[config.mk]
export PLATFORM = asap7
export DESIGN_NAME = out_port_buffer
export DESIGN_NICKNAME = d
export VERILOG_FILES = /design/src/rtl/out_port_buffer.sv
export SDC_FILE = /design/constraint.sdc
export NUM_CORES = 1
export LEC_CHECK = 0
export ABC_AREA = 0
export CORE_MARGIN = 1
export CORE_UTILIZATION = 50
export CORNER = BC
export DETAILED_ROUTE_END_ITERATION = 8
export DONT_BUFFER_PORTS = 1
export GPL_ROUTABILITY_DRIVEN = 0
export GPL_TIMING_DRIVEN = 0
export PLACE_DENSITY_LB_ADDON = 0.12
export SLEW_MARGIN = 0
export SYNTH_ARGS = -nofsm -noshare
export SYNTH_HDL_FRONTEND = slang
export SYNTH_SLANG_ARGS = --single-unit
[constraint.sdc]
# times in ps, capacitances in fF
create_clock -name Clock -period 287 [get_ports Clock]
set_clock_uncertainty 5 [all_clocks]
set_input_delay 57.4 -clock Clock [delete_from_list [all_inputs] [get_ports Clock]]
set_output_delay 57.4 -clock Clock [all_outputs]
set_load 0.5 [all_outputs]
[src/rtl/out_port_buffer.sv]
// ============================================================================
// Module   : out_port_buffer
// Brief    : First-word-fall-through output FIFO with a sticky overflow flag.
// Revision : 1.0 - initial release
// ============================================================================
`default_nettype none

module out_port_buffer #(
    parameter int DEPTH = 4
) (
    input  logic                     Clock,
    input  logic                     Clear,
    input  logic                     OutPort,
    input  logic [31:0]              BusMuxOut,
    output logic [31:0]              Out_Data,
    output logic                     Out_Valid,
    input  logic                     Out_Ready,
    output logic                     Out_Full,
    output logic                     Out_Empty,
    output logic [$clog2(DEPTH):0]   Out_Count,
    output logic                     Overflow
);

    localparam int c_AW = $clog2(DEPTH);

    logic [31:0]     mem_q [DEPTH];
    logic [c_AW-1:0] wr_ptr_q, wr_ptr_d;
    logic [c_AW-1:0] rd_ptr_q, rd_ptr_d;
    logic [c_AW:0]   count_q, count_d;
    logic            ovf_q, ovf_d;

    logic            w_full;
    logic            w_empty;
    logic            w_pop;
    logic            w_push;

    assign w_full  = (count_q == DEPTH[c_AW:0]);
    assign w_empty = (count_q == '0);
    assign w_pop   = !w_empty && Out_Ready;
    // A full FIFO still accepts a word when the head leaves on the same edge.
    assign w_push  = OutPort && (!w_full || w_pop);

    always_comb begin
        wr_ptr_d = wr_ptr_q;
        rd_ptr_d = rd_ptr_q;
        count_d  = count_q;
        ovf_d    = ovf_q;
        if (w_push) begin
            wr_ptr_d = wr_ptr_q + 1'b1;
        end
        if (w_pop) begin
            rd_ptr_d = rd_ptr_q + 1'b1;
        end
        if (w_push && !w_pop) begin
            count_d = count_q + 1'b1;
        end else if (w_pop && !w_push) begin
            count_d = count_q - 1'b1;
        end
        if (OutPort && !w_push) begin
            ovf_d = 1'b1;
        end
    end

    always_ff @(posedge Clock) begin
        if (!Clear) begin
            wr_ptr_q <= '0;
            rd_ptr_q <= '0;
            count_q  <= '0;
            ovf_q    <= 1'b0;
        end else begin
            wr_ptr_q <= wr_ptr_d;
            rd_ptr_q <= rd_ptr_d;
            count_q  <= count_d;
            ovf_q    <= ovf_d;
        end
    end

    // Storage is not reset; entries are only visible once counted.
    always_ff @(posedge Clock) begin
        if (Clear && w_push) begin
            mem_q[wr_ptr_q] <= BusMuxOut;
        end
    end

    assign Out_Data  = mem_q[rd_ptr_q];
    assign Out_Valid = !w_empty;
    assign Out_Full  = w_full;
    assign Out_Empty = w_empty;
    assign Out_Count = count_q;
    assign Overflow  = ovf_q;

endmodule

`default_nettype wire

==> results.ini, run 1 <==
[outcome]
status=completed

[clock_tree]
clkTransAtPathRegs_ps=12
h-tree-depth=4
clock_sinks=138
ctsRootBufferMaster=BUFx4
cts_tree=built
worstSkewPairLatency_ps=62
cts_buffers=17
postCtsSetupBuffers=0
cts_max_path_buffers=2

[grt]
grt_pass1_vias=6176
grt_pass1_wl_um=3140
gr-total-overflow=0
grt_max_degree=17
grtUsageTotal_pct=10.4

[drt]
wl_m3_um=1020
m4_length_um=207
wl_m2_um=786
drc=0
wire_per_inst_um=2.21
first_iter_violations=109
avgViaCountPerCell=7.04
vias=6639
dr.pass1.iters=4
drtAntennaViolNets=0
totalWireLength_um=2090

[synth]
synth_seq_cells=138
yosys_warnings=1
syn_avg_cell_area_um2=0.124
synth_area_um2=94.8
synth_area_leaders=DFFHQNx1, AO21x1, NOR2x1, AO21x2, INVx1
synth-compound-area-share_pct=28.1
synth_cell_types=25
syn-num-nets=801
synth_comb_area_leader=compound AO/OA/AOI/OAI gates
syn_inst=765
synth_top_area_share_pct=42.4
synth_xor_area_share_pct=0.507
ys_seq_area_share_pct=42.4
yosys.area_share.adder_pct=0
synth_largest_area_cell=DFFHQNx1
yosys.area_share.simple_pct=17.5

[timing]
fin_crit_ps=278
setup_viol=0
min_period_over_period_pct=97.0
final.setup.worst_slack_ps=8.71
fmax_ghz=3.59
relSlewSlack_pct=83.3
worstMarginPinSlew_ps=53.6
finalHoldViolCount=0
rsz0062_at_grt=false
setup_tns_ps=0
maxSlewViolCount=0

[placement]
placed_cell_area_um2=97.7
numPortBuffers=0
dpl.hpwl_um=1390
pre_cts_ws_ps=73.7

[pwr]
p_per_area_mw_per_mm2=25300
total_leakage_power_uw=0.0656
ir_drop_v=0.00641

[finish]
synthToLayoutAreaGrowth_pct=13.4
final_nets=866
layout-drive-gt1-share_pct=29.8
mostFrequentLayoutCells=DFFHQNx1, AO21x1, INVx1
fin_util_pct=58.1
layout_commonest_cell=DFFHQNx1
fill_cells=1013
num_antenna_cells=0
fin_area_um2=107

[worst_setup_path]
slowest_stage=DFFHQNx1
crit_arrival_ps=216
start_kind=flip-flop
crit_fanout=10
crit_path_frequent_cell=BUFx2
crit_chain=BUFx2 > BUFx2 > NAND2x1 > OA211x2 > AO21x1
critPathMaxStageDelay_ps=41
cp-end-kind=primary output
crit_type=reg2out
cp.required_ps=225

[floorplanning]
fp.dieH_um=15.8
ios=75
rows=50
die_area_um2=249
core_area_um2=185
die_w_um=15.8
start_util_pct=51.2

[min_path]
hp-class=in2reg

[run]
drv_cap=0

## repair_timing
| item | CTS | global route |
|---|---|---|
| hold endpoints to repair | 113 | 14 |
| hold buffers | 32 | 14 |
| setup endpoints to repair | 0 | 10 |
| resized for setup | 0 | 1 |
## report_power, final
part | switching [uW] | internal (uW)
clock network | 323 | 583
logic | 238 | 350
registers | 156 | 1070
total | 717 | 2000
## critical path: cells and delay by family, from the launching register on
kind	cells	cell delay, ps
AOI/OAI and AO/OA	2	44
DFF	1	41
buffers and inverters	2	59
and+or+nand+nor	1	8
## cells in the mapped netlist
library cell / n
OR2x6: 1
OAI21x1: 2
XNOR2x2: 1
AO21x2: 59
NOR2x1: 98
DFFHQNx1: 138
OA211x2: 37
NAND2x2: 2
AND2x4: 1
BUFx4f: 7
BUFx12f: 3
INVx1: 108
NAND2x1: 36
BUFx3: 9
XOR2x2: 2
BUFx6f: 10
OR3x1: 6
AOI21x1: 32
AND4x1: 3
AO21x1: 134
BUFx2: 31
OA21x2: 5
AND3x1: 36
AND2x2: 3
AO33x2: 1
## final timing paths
check | startpoint | cells past startpoint | endpoint | slack [ps]
worst max-delay path | flip-flop | 5 | Out_Data[18] | 9
worst min register to register | rd_ptr_q[0]$_SDFFE_PN0P_ | 2 | rd_ptr_q[0]$_SDFFE_PN0P_ | 42
worst min-delay path | BusMuxOut[10] | 2 | mem_q[1][10]$_DFFE_PP_ | 4
worst max register to register | Out_Count[2]$_SDFFE_PN0P_ | 7 | mem_q[1][24]$_DFFE_PP_ | 98
## cells by family (layout without fill, tap and decap cells)
group / Yosys count / count (layout)
buffers and inverters: 168 / 246
DFF: 138 / 138
and+or+nand+nor: 186 / 186
xor gates and xnor gates: 3 / 3
AOI/OAI and AO/OA: 270 / 270
## layout make-up
type                            count  area, um2  share of cell area (%)
Tap cell                          100       2.92                    2.71
Clock inverter                      8      0.744                   0.692
Inverter                          108       4.72                    4.39
Timing Repair Buffer               46       3.35                    3.12
Multi-Input combinational cell    459       43.7                    40.7
Sequential cell                   138       40.3                    37.4
Clock buffer                       24       5.66                    5.26
Buffer                             60       6.11                    5.68
## layer usage
metal | global-route usage, % | part of all wire (%)
M2 | 22.2 | 38
M3 | 21.7 | 49
M4 | 3.40 | 9.9
M5 | 2.91 | 3.1
M6 | 0 | 0
M7 | 0 | 0
## state kept, by name (all words and copies together) (netlist names), named ones only
signal / cells
rd_ptr_q: 2
mem_q: 128
Out_Count: 3
Overflow: 1
wr_ptr_q: 2
## stage by stage
stage	power [uW]	std cells	hold slack (ps)
6_report	2720	943	3.74
5_1_grt	2790	943	0.00223
4_1_cts	2720	929	0.0214
3_5_place_dp	1810	865	42.1
3_3_place_gp	1800	865	40.9
2_1_floorplan	1750	765	39.6
Note: power is estimated with default switching activity, not from simulation.
==> run 2, diff against run 1 <==
--- a/config.mk
+++ b/config.mk
@@ -7,7 +7,7 @@
 export LEC_CHECK = 0
 export ABC_AREA = 0
 export CORE_MARGIN = 1
-export CORE_UTILIZATION = 50
+export CORE_UTILIZATION = 45
 export CORNER = BC
 export DETAILED_ROUTE_END_ITERATION = 8
 export DONT_BUFFER_PORTS = 1
==> results.ini, run 2 (same netlist as run 1, synthesis figures left out) <==
[outcome]
status=completed  ; unchanged

[timing]
relSlewSlack_pct=83.6  ; was 83.3%
setup_tns_ps=0  ; unchanged
worstMarginPinSlew_ps=52.6  ; was 53.6 ps
setup_viol=0  ; unchanged
min_period_over_period_pct=96.2  ; was 97.0%
fmax_ghz=3.62  ; was 3.59 GHz
maxSlewViolCount=0  ; unchanged
rsz0062_at_grt=false  ; unchanged
finalHoldViolCount=0  ; unchanged
fin_crit_ps=276  ; was 278 ps
final.setup.worst_slack_ps=11.0  ; was 8.71 ps

[placement]
numPortBuffers=0  ; unchanged
dpl.hpwl_um=1430  ; was 1390 um
pre_cts_ws_ps=68.6  ; was 73.7 ps
placed_cell_area_um2=97.9  ; was 97.7 um2

[floorplanning]
ios=75  ; unchanged
die_w_um=16.5  ; was 15.8 um
rows=53  ; was 50
die_area_um2=273  ; was 249 um2
core_area_um2=207  ; was 185 um2
fp.dieH_um=16.5  ; was 15.8 um
start_util_pct=45.8  ; was 51.2%

[drt]
first_iter_violations=131  ; was 109
totalWireLength_um=2190  ; was 2090 um
avgViaCountPerCell=6.99  ; was 7.04
vias=6701  ; was 6639
drc=0  ; unchanged
top_layer_used=M6  ; was M5
drtAntennaViolNets=0  ; unchanged
m4_length_um=201  ; was 207 um
wl_m3_um=1050  ; was 1020 um
wl_m2_um=874  ; was 786 um
wire_per_inst_um=2.28  ; was 2.21 um
dr.pass1.iters=4  ; unchanged

[clock_tree]
clkTransAtPathRegs_ps=11  ; was 12 ps
worstSkewPairLatency_ps=62  ; about the same
clock_sinks=138  ; unchanged
ctsRootBufferMaster=BUFx4  ; unchanged
postCtsSetupBuffers=0  ; unchanged
cts_buffers=17  ; unchanged
cts_tree=built  ; unchanged
h-tree-depth=4  ; unchanged
cts_max_path_buffers=2  ; unchanged

[worst_setup_path]
r2r_slack_ps=98  ; about the same
critPathMaxStageDelay_ps=52  ; was 41 ps
cp.required_ps=225  ; about the same
crit_type=reg2out  ; unchanged
crit_arrival_ps=214  ; was 216 ps
crit_family=flip-flops  ; was buffers and inverters
crit_chain=INVx1 > BUFx2 > OA211x2 > AO21x1  ; was BUFx2 > BUFx2 > NAND2x1 > OA211x2 > AO21x1
start_kind=flip-flop  ; unchanged
slowest_stage=DFFHQNx2  ; was DFFHQNx1
crit_buf_inv=2  ; unchanged
cp-end-kind=primary output  ; unchanged
crit_fanout=10  ; unchanged

[grt]
grtUsageTotal_pct=9.93  ; was 10.4%
grt_pass1_wl_um=3290  ; was 3140 um
grt_max_degree=17  ; unchanged
grt_pass1_vias=6195  ; was 6176
gr-total-overflow=0  ; unchanged

[min_path]
hp-class=in2reg  ; unchanged

[finish]
synthToLayoutAreaGrowth_pct=14.8  ; was 13.4%
largest-register=mem_q  ; unchanged
final_nets=877  ; was 866
num_antenna_cells=0  ; unchanged
fill_cells=1111  ; was 1013
mostFrequentLayoutCells=DFFHQNx1, AO21x1, INVx1  ; unchanged
layout-drive-gt1-share_pct=30.6  ; was 29.8%
largest_register_ffs=128  ; unchanged
fin_area_um2=109  ; was 107 um2
layout_commonest_cell=DFFHQNx1  ; unchanged

[pwr]
switchingPower_uw=704  ; was 717 uW
total_leakage_power_uw=0.0666  ; was 0.0656 uW
swShare_pct=25.4  ; was 26.4%
ir_drop_v=0.00740  ; was 0.00641 V
power_uw=2770  ; was 2720 uW
combPwrFrac_pct=21.3  ; was 21.6%
power.share.clock_pct=34.6  ; was 33.3%
internal-power_uw=2070  ; was 2000 uW
power_frac_seq_pct=44.1  ; was 45.0%
p_per_area_mw_per_mm2=25500  ; was 25300 mW/mm2

[run]
drv_cap=0  ; unchanged

-- run 2: routing by layer --
layer  track usage [%]  vias up
M1                   -     2647
M2                22.9     3621
M3                20.0      375
M4                3.17       56
M5                2.25        2
M6                   0        0
M7                   0        -
-- run 2: power by group through the flow --
stage	registers [uW]	logic, uW	clock network (uW)
final	1220	591	959
after global placement	1240	559	0
after detailed placement	1250	566	0
after floorplan	1230	521	0
after global routing	1240	624	986
after CTS	1230	587	964
-- run 2: timing repair --
item                       4_1_cts  5_1_grt
setup endpoints to repair        0       30
hold endpoints to repair        99       20
hold buffers                    37       20
resized for setup                0        4
-- run 2: final timing paths --
check | startpoint | end | cells after the start
worst max-delay path | flip-flop | Out_Data[24] | 4
worst min-delay path | BusMuxOut[6] | mem_q[1][6]$_DFFE_PP_ | 2
worst max register to register | Out_Count[2]$_SDFFE_PN0P_ | mem_q[1][16]$_DFFE_PP_ | 7
worst min register to register | rd_ptr_q[0]$_SDFFE_PN0P_ | rd_ptr_q[0]$_SDFFE_PN0P_ | 2
-- run 2: metrics by stage --
step                utilization [%]  hold slack, ps  instances
floorplan                         -            39.6        765
global placement               47.3            40.8        871
detailed placement             47.3            41.0        871
CTS                            51.8          0.0166        939
global route                   52.6          0.0169        959
finish                         52.6            3.02        959
-- run 2: cell type report --
class	count	area [um2]	area share, %
plain buffers	60	6.15	5.65
clock buffers	28	6.47	5.95
clock inverters	3	0.277	0.254
inverters	108	4.72	4.34
multi-input cells	459	43.7	40.2
flip-flops and latches	138	40.3	37.0
well taps	106	3.09	2.84
repair buffers	57	4.16	3.82
